File: config.mk
export PLATFORM = asap7
export DESIGN_NAME = sync_mod_counter
export DESIGN_NICKNAME = d
export VERILOG_FILES = /design/src/rtl/counter_pkg.sv /design/src/rtl/cnt_prescaler.sv /design/src/rtl/sync_mod_counter.sv
export SDC_FILE = /design/constraint.sdc
export NUM_CORES = 1
export LEC_CHECK = 0
export BUFFER_PORTS_ARGS = -buffer_cell BUFx2_ASAP7_75t_R
export CAP_MARGIN = 20
export CELL_PAD_IN_SITES_DETAIL_PLACEMENT = 1
export CELL_PAD_IN_SITES_GLOBAL_PLACEMENT = 1
export CORE_UTILIZATION = 33
export CORNER = TC
export DETAILED_ROUTE_END_ITERATION = 10
export GPL_TIMING_DRIVEN = 0
export PLACE_DENSITY = 0.79
export RECOVER_POWER = 100
export SLEW_MARGIN = 20
export SYNTH_ARGS = -nofsm -noshare
export SYNTH_HDL_FRONTEND = slang
export SYNTH_SLANG_ARGS = --single-unit
File: constraint.sdc
# times in ps, capacitances in fF
create_clock -name clk -period 250 [get_ports clk]
set_input_delay 25 -clock clk [delete_from_list [all_inputs] [get_ports clk]]
set_output_delay 25 -clock clk [all_outputs]
set_load 10 [all_outputs]
File: src/rtl/counter_pkg.sv
// Shared types and helpers for the synchronous modulo counter family.
// Optional Gray output of sync_mod_counter is enabled by SYNC_MOD_COUNTER_GRAY_EN.
package counter_pkg;

    localparam logic DIR_UP   = 1'b1;
    localparam logic DIR_DOWN = 1'b0;

    // Binary to reflected Gray code; callers cast the result to their width.
    function automatic logic [31:0] bin2gray(input logic [31:0] bin);
        return bin ^ (bin >> 1);
    endfunction

    // Ceiling log2 that never returns 0, so a 1-entry range still gets a 1-bit register.
    function automatic int unsigned safe_clog2(input int unsigned value);
        int unsigned result;
        result = $clog2(value);
        return (result < 1) ? 1 : result;
    endfunction

endpackage

File: src/rtl/cnt_prescaler.sv
// Divides qualifying en cycles by PRESCALE; tick marks the en cycle that completes a period.
// Part of sync_mod_counter (optional Gray output via SYNC_MOD_COUNTER_GRAY_EN).
module cnt_prescaler
    import counter_pkg::*;
#(
    parameter int unsigned PRESCALE = 1
) (
    input  logic clk,
    input  logic reset,
    input  logic en,
    input  logic clr,
    output logic tick
);

    localparam int unsigned PRE_W = safe_clog2(PRESCALE);
    localparam logic [PRE_W-1:0] PRE_LAST = PRE_W'(PRESCALE - 1);

    logic [PRE_W-1:0] pre;

    assign tick = en && (pre == PRE_LAST);

    always_ff @(posedge clk or posedge reset) begin
        if (reset) begin
            pre <= '0;
        end else if (clr) begin
            pre <= '0;
        end else if (en) begin
            pre <= (pre == PRE_LAST) ? '0 : pre + PRE_W'(1);
        end
    end

endmodule

File: src/rtl/sync_mod_counter.sv
// Synchronous modulo counter with prescaler, up/down, parallel load and wrap/saturate modes.
// Define SYNC_MOD_COUNTER_GRAY_EN to add a registered Gray-coded copy of the count.
module sync_mod_counter
    import counter_pkg::*;
#(
    parameter int unsigned WIDTH    = 4,
    parameter int unsigned MODULUS  = 16,
    parameter int unsigned PRESCALE = 1
) (
    input  logic             clk,
    input  logic             reset,
    input  logic             en,
    input  logic             up,
    input  logic             sat,
    input  logic             load,
    input  logic [WIDTH-1:0] load_val,
    output logic [WIDTH-1:0] count,
`ifdef SYNC_MOD_COUNTER_GRAY_EN
    output logic [WIDTH-1:0] count_gray,
`endif
    output logic             tc,
    output logic             wrap
);

    localparam logic [WIDTH-1:0] TERM = WIDTH'(MODULUS - 1);

    generate
        if (WIDTH < 1 || WIDTH > 32) begin : g_bad_width
            $error("sync_mod_counter: WIDTH must be in 1..32");
        end
        if (MODULUS < 2 || longint'(MODULUS) > (longint'(1) << WIDTH)) begin : g_bad_modulus
            $error("sync_mod_counter: MODULUS must be in 2..2**WIDTH");
        end
        if (PRESCALE < 1) begin : g_bad_prescale
            $error("sync_mod_counter: PRESCALE must be at least 1");
        end
    endgenerate

    logic             tick;
    logic             step;
    logic [WIDTH-1:0] count_nxt;
    logic             wrap_nxt;

    cnt_prescaler #(
        .PRESCALE(PRESCALE)
    ) u_prescaler (
        .clk  (clk),
        .reset(reset),
        .en   (en),
        .clr  (load),
        .tick (tick)
    );

    // Load discards any step that fires in the same cycle.
    assign step = tick && !load;

    assign tc = (up == DIR_UP) ? (count == TERM) : (count == '0);

    always_comb begin
        count_nxt = count;
        wrap_nxt  = 1'b0;
        if (load) begin
            count_nxt = (load_val > TERM) ? TERM : load_val;
        end else if (step) begin
            if (up == DIR_UP) begin
                if (count != TERM) begin
                    count_nxt = count + WIDTH'(1);
                end else if (!sat) begin
                    count_nxt = '0;
                    wrap_nxt  = 1'b1;
                end
            end else begin
                if (count != '0) begin
                    count_nxt = count - WIDTH'(1);
                end else if (!sat) begin
                    count_nxt = TERM;
                    wrap_nxt  = 1'b1;
                end
            end
        end
    end

    always_ff @(posedge clk or posedge reset) begin
        if (reset) begin
            count <= '0;
            wrap  <= 1'b0;
        end else begin
            count <= count_nxt;
            wrap  <= wrap_nxt;
        end
    end

`ifdef SYNC_MOD_COUNTER_GRAY_EN
    // Gray copy is encoded from the next value so it lands on the same edge as count.
    always_ff @(posedge clk or posedge reset) begin
        if (reset) begin
            count_gray <= '0;
        end else begin
            count_gray <= WIDTH'(bin2gray(32'(count_nxt)));
        end
    end
`endif

endmodule
* After elaboration in Yosys (flattened, before gate mapping) *
Cells that the tools add are included.
Widths: inputs -> output; s select.

word-level totals
  input port bits = 10
  word-level logic and storage cells = 36
  memory bits (read-only) = 0
  flip-flop bits (word level) = 6
  latch bits = 0
  bits in writable memories = 0
  memories kept = 0

operators by class
  $lt $le $gt $ge = 0
  muxes and demuxes = 17
  add/sub/neg operators = 3
  reductions and logical operators = 8
  div/mod/pow operators = 0
  eq/ne operators = 4
  multipliers = 0
  shifts and indexed selects = 0
  bitwise logic cells = 1

operators with widths
  operator             count
  $mux 4               7
  $mux 1               10
  $ne 4x2->1 const B   2
  $add 4x1->4 const B  1
  $eq 4x4->1 const B   1
  $logic_not 4->1      1
  $ne 4x4->1 const B   1
  $reduce_bool 2->1    2
  $reduce_bool 4->1    1
  $sub 4x1->4 const B  1
  $reduce_and 3->1     1
  $logic_and 1x1->1    2
  $add 1x1->1 const B  1
  $logic_not 1->1      1
  $not 1->1            1

* Logic depth before layout (Yosys ltp) *
Gate-level depths: netlist of run 1.

  depth in word-level cells = 5
  depth in mapped cells = 5
  mapped depth without buffers = 5

* Cells and area by module *
A second synthesis of run 1 with hierarchy kept.

second synthesis, totals
  cells, all modules = 52
  area, all modules = 6.269 um^2

modules (own cells, without submodules)
  module            times used  cells each  area an instance (um^2)  sequential area each (um^2)
  sync_mod_counter  1           51          6.196                    1.895
  cnt_prescaler     1           1           0.073                    0.000

* Worst setup path before layout of run 1 *
Ideal clock, no wire load.

  kind = reg-to-reg
  start = register count[3]
  end = register count[0]
  setup time = 18.8 ps
  setup slack = -24.7 ps
  arrival = 255.9 ps
  clock period less this slack = 274.7 ps
  stages on the path, launching flop included = 6
  data required time = 231.2 ps
  path through = DFFASRHQNx1 INVx1 OR5x1 AND3x2 XNOR2x1 AO21x2

on the way
  word-level cells in the longest chain between the ends = 5

ends and longest elaborated chain
  what                                                    RTL line                                        source
  start, declared                                         sync_mod_counter.sv:17                          output logic [WIDTH-1:0] count,
  start signal, assigned                                  sync_mod_counter.sv:88                          count <= count_nxt;
  $ne 4x4->1 / $reduce_bool 4->1 (equally long branches)  sync_mod_counter.sv:66, sync_mod_counter.sv:73
  $mux 4 (on tied branches)                               sync_mod_counter.sv:66, sync_mod_counter.sv:73
  $mux 4                                                  sync_mod_counter.sv:65                          if (up == DIR_UP) begin
  $mux 4                                                  sync_mod_counter.sv:64                          end else if (step) begin
  $mux 4                                                  sync_mod_counter.sv:62                          if (load) begin

Parallel ways exist; a longest one is shown, timed or not. The select of a mux whose other input is x is not followed.
A chain may end at the register's enable or synchronous reset.

* Worst setup path after layout of run 1 *
  start = register count[1]
  end = register count[2]

on the way
  word-level cells in the longest chain between the ends = 5

ends and longest elaborated chain
  what                                       RTL line                                        source
  $sub 4x1->4, or another cell as far along  sync_mod_counter.sv:74                          count_nxt = count - WIDTH'(1);
  $mux 4 (on tied branches)                  sync_mod_counter.sv:73, sync_mod_counter.sv:66
  $mux 4                                     sync_mod_counter.sv:65
  $mux 4                                     sync_mod_counter.sv:64
  $mux 4                                     sync_mod_counter.sv:62

Parallel ways exist; a longest one is shown, timed or not. The select of a mux whose other input is x is not followed.

==> impl_summary.md, run 1 <==
Detailed routing
The routed via count divided by cell count is 5.20. The routed wire length is ~150 um. The total number of vias is ~570. The number of search-and-repair iterations in the first detailed-routing pass is 2. The count of antenna-violating nets left after detailed routing is 0. The number of DRC markers in iteration 0 is 16. After detailed routing, the number of remaining DRC violations is 0. Dividing the detail-routed wire length by the instance count gives around 1.4 um.

Timing
In this run the tightest slew margin relative to its limit is between 70% and 80%. The final number of hold-violating endpoints is 0. The final critical path takes up 102% of the cycle. The final critical-path setup slack is -3.86 ps. The final count of negative-setup-slack endpoints is 3.

The final period demand of the worst path is between 200 and 300 ps. The setup TNS is -6.45 ps. The final max-slew violation count is 0.

The transition time at the pin with the least slew margin is approximately 68 ps. The setup clock skew after layout is between 2 and 2.5 ps. Setup repair after global routing could not meet its margin everywhere.

Timing would allow up to approximately 3900 MHz.

Power
The power density over cell area is about 11000 nW/um^2. The internal portion of the total power is around 0.000061 W. Net switching is a little over two fifths of the power. Across the VDD grid, the largest voltage drop is 2.43 mV.

In this run, the clock network consumes about a quarter of the power. Of the total power, registers draw ~25%. Summed over all cells, the static leakage comes to between 6 and 7 nW. The share of total power dissipated in combinational logic is about 50%. The sum of internal, switching and leakage power is about 0.00011 W. Summed over all nets, the switching power comes to between 0.00004 and 0.00005 W.

Global routing
The total overflow left after global routing is 0. The total routing resource utilization after global routing is 4.81%. The first global-routing pass estimated between 200 and 250 um of wire.

The via count of the first global-routing pass came to a little under 600. Entering global routing, the biggest net connects 8 pins.

Worst setup path
At the worst endpoint, the arrival time is roughly 270 ps. In this run the critical register-to-register path is launched from count[1]$_DFFE_PP0P_. The critical path starts at count[1]$_DFFE_PP0P_. Across all register-to-register paths, the minimum setup slack is -4 ps. The worst setup path is of the register to register kind. At the worst endpoint, the required time is about 270 ps. STA classifies the critical path startpoint as a register. On the worst path, the slowest cell contributes a delay of about 76 ps. Along the worst path, the maximum fanout reaches 5. The signal on the critical path passes through BUFx3 -> NAND2x1 -> OR5x1 -> AND3x2 -> NAND3x1 -> AO31x2. The critical-path cell with the highest stage delay is DFFASRHQNx1_ASAP7_75t_R. The element type at the critical path end is a register.

Synthesis
The mapped netlist covers 6.04 sq um. After synthesis the netlist holds a flip-flop and latch count of 5. The total of warnings raised by yosys is 1. The instance count of the mapped netlist is 49.

A synthesized cell averages ~0.12 sq um. The primary flip-flop cell chosen by synthesis mapping is DFFASRHQNx1_ASAP7_75t_R. The sequential cell area fraction in the yosys report is about a third. The number of different library cells used by synthesis comes to 22. In the synthesized netlist the async set-or-reset flop fraction comes to 100%.

Cells and area
The number of standard cells in the final layout excluding fillers is between 100 and 150. The net count of the finished layout is 90. From synthesis to final layout, the design area changed by 52.9%. The final antenna diode count is 0. The number of fill cells is 141. The share of post-route cells with drive strength above 1 is about half.

Floorplanning
The floorplan step defined a die boundary enclosing roughly 39 sq um. The initial utilization of the core area, before any placement, comes to between 30% and 40%. The placement row count is 15. The die is ~6.3 um tall.

The top-level port count is 16. The width of the chip is about 6.3 um. The core region is approximately 17 sq um.

CTS
Clock tree synthesis found a total of 5 sinks. The clock reaches the later pin of the worst-skew pair after about 36 ps. After clock tree synthesis, the clock-pin slew on the worst setup and hold paths is between 10 and 15 ps. The number of clock buffers added by TritonCTS is 3. TritonCTS built the clock tree. In this run the number of H-tree levels came out at 1.

The maximum root-to-sink buffer count is 2. The root buffer selected by CTS is BUFx2_ASAP7_75t_R.

Placement
The post-placement worst setup slack is -4.65 ps. The count of buffers from port buffering is 15. The total placed cells including tap cells is 98.

Summed over all nets, the half-perimeter wirelength after detailed placement is roughly 110 um. The global placement routability congestion is roughly 0.48.

Min path
The worst hold-check path type is primary input to asynchronous set/reset pin.

Run status
The final reports fail on setup timing. The run finished, with violations left.

Run
The number of violations of the max-capacitance limit is 0.
[path summary, 6_finish.rpt]
| path | end | cells past startpoint |
|---|---|---|
| max | count[2]$_DFFE_PP0P_ | 6 |
| min | count[1]$_DFFE_PP0P_ | 3 |
| max reg2reg | count[2]$_DFFE_PP0P_ | 6 |
| min reg2reg | count[0]$_DFFE_PP0P_ | 3 |
| max in group asynchronous | count[3]$_DFFE_PP0P_ | 3 |
| min in group clk | wrap$_DFF_PP0_ | 2 |
[kinds of logic after synthesis]
kind of cell,count (synthesis),share of synthesized area (%)
AOI/OAI and AO/OA,7,14.5
xor gates and xnor gates,3,8.45
and+or+nand+nor,22,36.2
other,1,0.725
buffers and inverters,11,8.70
DFF,5,31.4
[metrics by stage]
| stage | cell area, sq um | utilization [%] | hold WS, ps |
|---|---|---|---|
| 3_3_place_gp | 8.22 | 48.2 | 33.3 |
| 2_1_floorplan | 6.25 | - | 14.5 |
| 3_5_place_dp | 8.22 | 48.2 | 33.9 |
| 4_1_cts | 9.16 | 53.7 | 13.1 |
| 5_1_grt | 9.23 | 54.1 | 12.6 |
| 6_report | 9.23 | 54.1 | 11.6 |
[power by group through the flow]
stage	Combinational (W)	Clock (W)	Sequential, W
2_1_floorplan	0.0000339	0	0.0000280
3_3_place_gp	0.0000423	0	0.0000290
3_5_place_dp	0.0000425	0	0.0000290
4_1_cts	0.0000517	0.0000256	0.0000265
5_1_grt	0.0000542	0.0000271	0.0000269
6_report	0.0000527	0.0000261	0.0000265
[layer usage]
metal,vias up,wire [um],global-route usage [%]
M7,-,0,0
M6,0,0,0
M5,0,8,3.37
M4,11,10,1.13
M3,34,75,9.54
M2,299,57,9.56
M1,223,-,-
[worst max-delay path, delay by kind of cell, from the launching register on]
kind	cells	cell delay [ps]
flip-flops	1	76
buffers and inverters	1	29
AO/OA/AOI/OAI	1	23
AND/OR/NAND/NOR	4	107
[repair_timing]
| item | in CTS | in global routing |
|---|---|---|
| hold endpoints to repair | 5 | 0 |
| setup buffers | 5 | 1 |
| endpoints found under the setup margin | 3 | 3 |
| gates cloned | 0 | 0 |
| pin swaps | 1 | 1 |
| hold buffers | 1 | 0 |
| resized for setup | 3 | 0 |
[flip-flops by register name, summed over array words and instances, names as in the netlist]
name	cells
wrap	1
count	4
[cells in the mapped netlist, drive strengths merged (2+ instances only)]
master	instances	share of area [%]
INV	11	8.7
OR5	2	3.9
OR3	3	4.3
DFFASRHQN	5	31
AND2	4	5.8
NAND2	2	2.9
XNOR2	2	5.8
AO21	4	6.3
AND4	6	10
[placed cells by master, fill, tap and decap left out, types with 2 or more instances in the layout]
master | netlist | layout
INVx1_ASAP7_75t_R | 8 | 7
OR5x1_ASAP7_75t_R | 2 | 2
AND2x2_ASAP7_75t_R | 4 | 4
XNOR2x1_ASAP7_75t_R | 2 | 2
BUFx6f_ASAP7_75t_R | 0 | 2
AO21x1_ASAP7_75t_R | 2 | 2
AO21x2_ASAP7_75t_R | 2 | 2
NAND2x1_ASAP7_75t_R | 2 | 2
AND4x1_ASAP7_75t_R | 5 | 5
TIEHIx1_ASAP7_75t_R | 1 | 5
BUFx2_ASAP7_75t_R | 0 | 20
OR3x1_ASAP7_75t_R | 3 | 3
INVx2_ASAP7_75t_R | 3 | 2
INVx3_ASAP7_75t_R | 0 | 2
DFFASRHQNx1_ASAP7_75t_R | 5 | 5
BUFx3_ASAP7_75t_R | 0 | 4
[final cells by class]
class | count | area [sq um] | share of cell area (%)
clock buffers | 4 | 0.292 | 3.16
inverters | 11 | 0.569 | 6.16
multi-input cells | 32 | 3.57 | 38.7
flip-flops and latches | 5 | 1.90 | 20.5
well taps | 30 | 0.875 | 9.48
tie cells | 5 | 0.219 | 2.37
repair buffers | 22 | 1.81 | 19.6
Power figures use the tool's default switching activity.
==> inputs of run 2 (changes only) <==
--- a/config.mk
+++ b/config.mk
@@ -9,11 +9,12 @@
 export CAP_MARGIN = 20
 export CELL_PAD_IN_SITES_DETAIL_PLACEMENT = 1
 export CELL_PAD_IN_SITES_GLOBAL_PLACEMENT = 1
-export CORE_UTILIZATION = 33
+export CORE_UTILIZATION = 35
 export CORNER = TC
+export CTS_BUF_LIST = BUFx2_ASAP7_75t_R BUFx4_ASAP7_75t_R BUFx8_ASAP7_75t_R
 export DETAILED_ROUTE_END_ITERATION = 10
 export GPL_TIMING_DRIVEN = 0
-export PLACE_DENSITY = 0.79
+export PLACE_DENSITY = 0.8
 export RECOVER_POWER = 100
 export SLEW_MARGIN = 20
 export SYNTH_ARGS = -nofsm -noshare
==> run 2 against run 1 <==
The run now ends clean. Utilization grew 1.9 points. Global-route usage grew 0.84 points. Clock skew increased by 0.10 ps. Via count increased by 1.6%. Clock power barely moved. Combinational power about the same. Clock-buffer cell count stayed put. Fmax up 1.8%. Critical path depth decreased by 2. Sequential power hardly changed.
==> impl_summary.md, run 2 (same netlist as run 1, synthesis figures left out) <==
Power
The clock share of power was 24.9% (about the same). The internal power was 0.0000610 W (+0.30%). The worst voltage drop across the vdd grid is 2.77 mV (+14%). The proportion of total power due to net switching is 42.2% (about the same). The switching component of the power was 0.0000445 W (+0.28%). The static leakage power is 6.66 nW (+2.0%). The sequential cell fraction of total power is 25.3% (about the same). The proportion of power drawn by combinational gates is 49.8% (-0.2 points). The power density over cell area is 11300 nW/um^2 (-0.50%). The sum of internal, switching and leakage power is 0.000106 W (+0.29%).

Timing
The part of the cycle the worst path needs is 99.7% (-1.8 points). The final count of negative-setup-slack endpoints is 0 (-3). The final max-slew violation count came to 0 (unchanged).

The final period demand of the worst path is 249 ps (-4.49 ps). The final critical-path setup slack is 0.628 ps (+4.49 ps). The transition time at the pin with the least slew margin is 65.5 ps (-2.33 ps).

The maximum frequency from static timing analysis is 4010 MHz (+1.8%). Setup repair after global routing could not meet its margin everywhere. The setup clock skew after layout is 2.12 ps (+0.101 ps). The final number of hold-violating endpoints came to 0 (unchanged). The remaining max-slew budget at the tightest pin is 79.5% (+0.73 points).

Placement
The total placed cells including tap cells is 98 (unchanged). The post-DP HPWL is 115 um (+9.2%). The post-placement worst setup slack is -6.05 ps (-1.40 ps). The global placement routability congestion was 0.472 (-1.4%). The count of buffers from port buffering was 15 (unchanged). The standard cell area after detailed placement was 8.22 sq um (unchanged).

Global routing
The largest net degree at the start of global routing was 8 (unchanged). The wire length of the first global-routing pass is 249 um (+2.9%). The via count of the first global-routing pass is 582 (-1.2%). The remaining global-route overflow came to 0 (unchanged). The total routing resource utilization after global routing is 5.65% (+0.84 points).

Detailed routing
The total M3 wirelength after detailed routing is 78 um (+4.0%). The M4 layer wire length in the routed design is 9 um (-10%). The routed via count divided by cell count is 5.24 (+0.66%). The count of antenna-violating nets left after detailed routing is 0 (unchanged). The average routed wire per standard cell is 1.38 um (-0.25%). The number of search-and-repair iterations in the first detailed-routing pass came to 2 (unchanged). The total number of vias is 576 (+1.6%). The wire length on M2 is 50 um (-12%).

The number of DRC markers in iteration 0 is 12 (-4). The routed wire length is 152 um (+0.66%). The total DRC errors in the routed layout is 0 (unchanged).

Worst setup path
The maximum fanout along the worst path is 5 (unchanged). The data arrival time of the critical path is 224 ps (-50 ps). The total buffers and inverters traversed by the critical path is 1 (unchanged). The slowest stage of the critical path belongs to the cell DFFASRHQNx1_ASAP7_75t_R.

The data required time of the critical path came to 225 ps (-45 ps). The worst setup path startpoint is count[1]$_DFFE_PP0P_. The element type at the critical path end is an output pin. The startpoint identified for the worst register-to-register timing path is count[1]$_DFFE_PP0P_. The worst setup path is launched from a register. The maximum cell stage delay along the critical path is 80 ps (+4 ps). The critical path goes through AND4x1 -> AND2x2 -> AO21x2 -> BUFx6f. The kind of cell with the highest combined delay along the critical path is flip-flops. The critical path in this run is classified as register to output pin.

Cells and area
The top cell types in the final layout, fill and taps aside, are BUFx2_ASAP7_75t_R, INVx1_ASAP7_75t_R, AND4x1_ASAP7_75t_R, DFFASRHQNx1_ASAP7_75t_R, TIEHIx1_ASAP7_75t_R. The flip-flop count of the largest register after layout was 4 (unchanged). The share of post-route cells with drive strength above 1 came to 52.5% (+0.60 points). The net count of the finished layout was 91 (+1.1%). The final antenna diode count came to 0 (unchanged). The post-route cell area is 9.30 sq um (+0.79%). The number of fill cells is 139 (-1.4%). count holds more flip-flops than any other register. The number of standard cells in the final layout excluding fillers is 110 (+0.92%).

Leaving out fill and tap cells, the most frequent cell in the layout is BUFx2_ASAP7_75t_R. The largest registers in the layout are count x4, wrap x1. From synthesis to final layout, the design area changed by 54.1%.

CTS
The TritonCTS clock tree is done. The maximum root-to-sink buffer count came to 2 (unchanged). The insertion delay to the later sink of the worst-skew pair is 36 ps (about the same). The deepest level of the CTS H-tree came to 1 (unchanged). The number of clock sinks seen by CTS came to 5 (unchanged). The number of CTS-inserted buffers was 3 (unchanged).

Clock tree synthesis selected as its root buffer the cell BUFx2_ASAP7_75t_R. The clock-pin slew reported for the worst setup and hold paths after clock tree synthesis came to 13 ps (about the same).

Floorplanning
The initial core utilization is 36.3% (+0.93 points). The top-level port count came to 16 (unchanged). The height of the die was 6.15 um (-2.0%). The placeable core region is 16.6 sq um (-2.6%).

The placement row count is 15 (unchanged). The width of the chip is 6.15 um (-2.0%). The die area is 37.8 sq um (-3.9%).

Run
The number of violations of the max-capacitance limit came to 0 (unchanged).

Run status
The run finished with clean final reports.

Min path
The worst hold-check path type is primary input to asynchronous set/reset pin.
-- run 2: changes by cell type in the layout (fill, tap and decap cells not counted) --
cell,delta
BUFx2_ASAP7_75t_R,+1
-- run 2: cell type report --
type / count / area [sq um] / share of cell area, %
inverter: 11 / 0.569 / 6.11
clock buffer: 4 / 0.292 / 3.13
timing repair buffer: 23 / 1.88 / 20.2
sequential: 5 / 1.90 / 20.4
tie: 5 / 0.219 / 2.35
tap: 30 / 0.875 / 9.40
multi-input combinational: 32 / 3.57 / 38.4
-- run 2: path summary, 6_finish.rpt --
path	end	slack, ps	depth (start not counted)
max	tc	0.6	4
min	count[2]$_DFFE_PP0P_	11	3
max reg2reg	count[2]$_DFFE_PP0P_	0.9	5
min reg2reg	count[3]$_DFFE_PP0P_	112	2
max in group asynchronous	wrap$_DFF_PP0_	226	3
min in group clk	wrap$_DFF_PP0_	17	2
-- run 2: through the flow --
| step | setup TNS, ps | utilization [%] | hold slack (ps) |
|---|---|---|---|
| 5_1_grt | -11.9 | 56.0 | 11.2 |
| 2_1_floorplan | -13.6 | - | 14.5 |
| 3_5_place_dp | -8.31 | 49.5 | 35.0 |
| 6_report | 0 | 56.0 | 11.0 |
| 3_3_place_gp | -5.39 | 49.5 | 34.0 |
| 4_1_cts | 0 | 55.6 | 12.1 |
-- run 2: metal layers --
| metal | GRT usage [%] | vias to the layer above | part of all wire [%] |
|---|---|---|---|
| M5 | 4.85 | 0 | 9.2 |
| M6 | 0 | 0 | 0 |
| M2 | 10.1 | 305 | 33 |
| M1 | - | 226 | - |
| M4 | 2.01 | 14 | 5.9 |
| M7 | 0 | - | 0 |
| M3 | 11.0 | 31 | 51 |
-- run 2: timing repair --
item,in CTS,in global routing
hold endpoints to repair,5,0
hold buffers,1,0
pin swaps,2,0
gates resized for setup,3,0
endpoints found under the setup margin,3,3
setup buffers,6,1
-- run 2: worst reg2reg max path: cells and delay by family, from the launching register on --
kind | cells | stage delay, ps
AO/OA/AOI/OAI | 1 | 23
flip-flops | 1 | 80
AND/OR/NAND/NOR | 4 | 130
-- run 2: power groups by stage --
stage / registers, W / clock network (W) / logic (W)
5_1_grt: 0.0000270 / 0.0000278 / 0.0000543
2_1_floorplan: 0.0000280 / 0 / 0.0000339
3_3_place_gp: 0.0000290 / 0 / 0.0000423
4_1_cts: 0.0000266 / 0.0000266 / 0.0000521
3_5_place_dp: 0.0000290 / 0 / 0.0000426
6_report: 0.0000267 / 0.0000263 / 0.0000526
==> inputs of run 3 (changes only) <==
==> constraint.sdc (replaced) <==
# times in ps, capacitances in fF
create_clock -name clk -period 250 [get_ports clk]
set_input_delay 25 -clock clk [delete_from_list [all_inputs] [get_ports clk]]
set_output_delay 25 -clock clk [all_outputs]
set_load 2 [all_outputs]
==> run 3 against run 2 <==
Routed wire length down 5.9%. Combinational power down 30%. Critical path type is now register to register. Via count is 2.3% lower. Critical path depth up 1. Register-to-register slack better by 3 ps. Fmax is 1.2% higher. Critical endpoint is now count[2]$_DFFE_PP0P_. Clock-buffer cell count is the same.
==> impl_summary.md, run 3 (same netlist as run 1, synthesis figures left out) <==
Run status
The run finished with clean final reports.

Timing
The final count of negative-setup-slack endpoints was 0 (unchanged). The remaining max-slew budget at the tightest pin is 80.6% (+1.1 points). The final max-slew violation count came to 0 (unchanged). The final critical-path setup slack is 3.51 ps (+2.88 ps). The maximum frequency from static timing analysis came to 4060 MHz (+1.2%). The final period demand of the worst path is 246 ps (-2.88 ps). The minimum hold slack is 12.9 ps (+1.92 ps). The transition time at the pin with the least slew margin is 62.0 ps (-3.54 ps). The final number of hold-violating endpoints was 0 (unchanged). Setup repair after global routing could not meet its margin everywhere.

The setup clock skew after layout came to 1.51 ps (-0.615 ps). The part of the cycle the worst path needs is 98.6% (-1.2 points).

Worst setup path
The critical path goes through OR2x2 -> OR5x1 -> AND3x2 -> NAND3x1 -> AO31x2. The element type at the critical path end is a register. The number of cells traversed by the worst register-to-register path came to 5 (unchanged). The maximum fanout along the worst path is 5 (unchanged). The data arrival time of the critical path came to 266 ps (+41 ps). In this design, the largest share of critical-path delay is due to simple AND/OR/NAND/NOR gates.

The data required time of the critical path is 269 ps (+44 ps). The startpoint-to-endpoint class of the critical path is register to register. The type of origin of the critical path is a register. The total buffers and inverters traversed by the critical path is 0 (-1).

The maximum cell stage delay along the critical path is 77 ps (-3 ps). The critical path depth is 5 (+1). The critical-path cell with the highest stage delay is DFFASRHQNx1_ASAP7_75t_R.

CTS
The insertion delay to the later sink of the worst-skew pair came to 35 ps (about the same). The number of clock sinks seen by CTS is 5 (unchanged). The maximum root-to-sink buffer count is 2 (unchanged). The deepest level of the CTS H-tree is 1 (unchanged). The TritonCTS clock tree is done. The number of CTS-inserted buffers was 3 (unchanged). The clock-pin slew reported for the worst setup and hold paths after clock tree synthesis is 12 ps (about the same). The root buffer selected by CTS is BUFx2_ASAP7_75t_R.

Floorplanning
The height of the die came to 6.15 um (unchanged). The top-level port count is 16 (unchanged). The initial core utilization is 36.3% (unchanged). The placeable core region is 16.6 sq um (unchanged). The placement row count is 15 (unchanged).

The die area came to 37.8 sq um (unchanged). The width of the chip is 6.15 um (unchanged).

Detailed routing
The average routed wire per standard cell is 1.34 um (-3.3%). The routed wire length was 143 um (-5.9%). The number of DRC markers in iteration 0 is 6 (-6). The count of antenna-violating nets left after detailed routing is 0 (unchanged). The total DRC errors in the routed layout is 0 (unchanged). The routed via count divided by cell count is 5.26 (+0.48%).

The total number of vias is 563 (-2.3%). The number of search-and-repair iterations in the first detailed-routing pass is 2 (unchanged).

Placement
The count of buffers from port buffering is 15 (unchanged). The global placement routability congestion is 0.475 (+0.53%). The post-placement worst setup slack came to -3.51 ps (+2.54 ps). The total placed cells including tap cells is 98 (unchanged).

The standard cell area after detailed placement is 8.18 sq um (-0.53%). The post-DP HPWL was 112 um (-2.3%).

Cells and area
The final antenna diode count is 0 (unchanged). The share of post-route cells with drive strength above 1 is 48.1% (-4.4 points). The largest registers in the layout are count x4, wrap x1. The layout overhead on the synthesized area is 47.1%.

The flip-flop count of the largest register after layout is 4 (unchanged). The most frequent standard cell in the layout excluding fill and tap cells is BUFx2_ASAP7_75t_R. The number of standard cells in the final layout excluding fillers came to 107 (-2.7%). In the layout the commonest cells are BUFx2_ASAP7_75t_R, INVx1_ASAP7_75t_R, AND4x1_ASAP7_75t_R, DFFASRHQNx1_ASAP7_75t_R, TIEHIx1_ASAP7_75t_R. The share of the core filled with cells is 53.4% (-2.5 points).

The post-route cell area is 8.88 sq um (-4.5%). The net count of the finished layout came to 88 (-3.3%). The register with the most flip-flops in the final layout is count.

Global routing
The wire length of the first global-routing pass came to 233 um (-6.4%). The remaining global-route overflow is 0 (unchanged). The total routing resource utilization after global routing is 5.04% (-0.61 points). The via count of the first global-routing pass is 585 (+0.52%). The largest net degree at the start of global routing is 8 (unchanged).

Min path
The worst hold-check path type is primary input to asynchronous set/reset pin.

Power
The static leakage power is 5.99 nW (-10%). The power density over cell area was 10100 nW/um^2 (-11%). The worst voltage drop across the vdd grid is 2.60 mV (-6.0%).

Run
The number of violations of the max-capacitance limit is 0 (unchanged).
-- run 3: changes by cell type in the layout (fill, tap and decap cells not counted), sizes merged --
| cell | previous run | this run |
|---|---|---|
| BUF | 27 | 24 |
-- run 3: path summary, 6_finish.rpt --
path | from | endpoint | slack (ps)
max | count[1]$_DFFE_PP0P_ | count[2]$_DFFE_PP0P_ | 4
min reg2reg | count[2]$_DFFE_PP0P_ | count[2]$_DFFE_PP0P_ | 108
max in group asynchronous | reset | wrap$_DFF_PP0_ | 225
max reg2reg | count[1]$_DFFE_PP0P_ | count[2]$_DFFE_PP0P_ | 4
min | reset | count[1]$_DFFE_PP0P_ | 13
min in group clk | en | wrap$_DFF_PP0_ | 17
-- run 3: report_power, final --
group	leakage, nW	switching (W)	internal [W]	total, W
combinational	4.87	0.0000176	0.0000193	0.0000369
sequential	0.846	0.00000487	0.0000220	0.0000269
clock	0.273	0.00000968	0.0000160	0.0000257
total	5.99	0.0000321	0.0000573	0.0000894
-- run 3: area by class of cell --
cell class | count | area, sq um
clock buffers | 4 | 0.292
fillers | 132 | 7.74
inverters | 11 | 0.510
multi-input cells | 32 | 3.57
flip-flops and latches | 5 | 1.90
well taps | 30 | 0.875
tie cells | 5 | 0.219
repair buffers | 20 | 1.52
-- run 3: metal layers --
metal,GRT usage (%),wire length [um]
M7,0,0
M3,11.0,74
M2,9.75,52
M4,1.77,11
M5,1.94,5
M6,0,0
-- run 3: timing repair --
action / in CTS / in global routing
gates resized for setup: 0 / 1
setup endpoints to repair: 3 / 2
endpoints found under the hold margin: 5 / 0
pin swaps: 0 / 1
setup buffers: 2 / 2
hold buffers: 1 / 0
-- run 3: worst min-delay path: stages --
cell	delay, ps
BUFx2_ASAP7_75t_R	15
BUFx2_ASAP7_75t_R	17
INVx1_ASAP7_75t_R	20
-- run 3: metrics by stage --
stage               TNS (ps)  total power (W)
floorplan                  0        0.0000507
global placement      -0.943        0.0000599
detailed placement     -3.51        0.0000604
CTS                        0        0.0000887
global route          -0.703        0.0000922
finish                     0        0.0000894
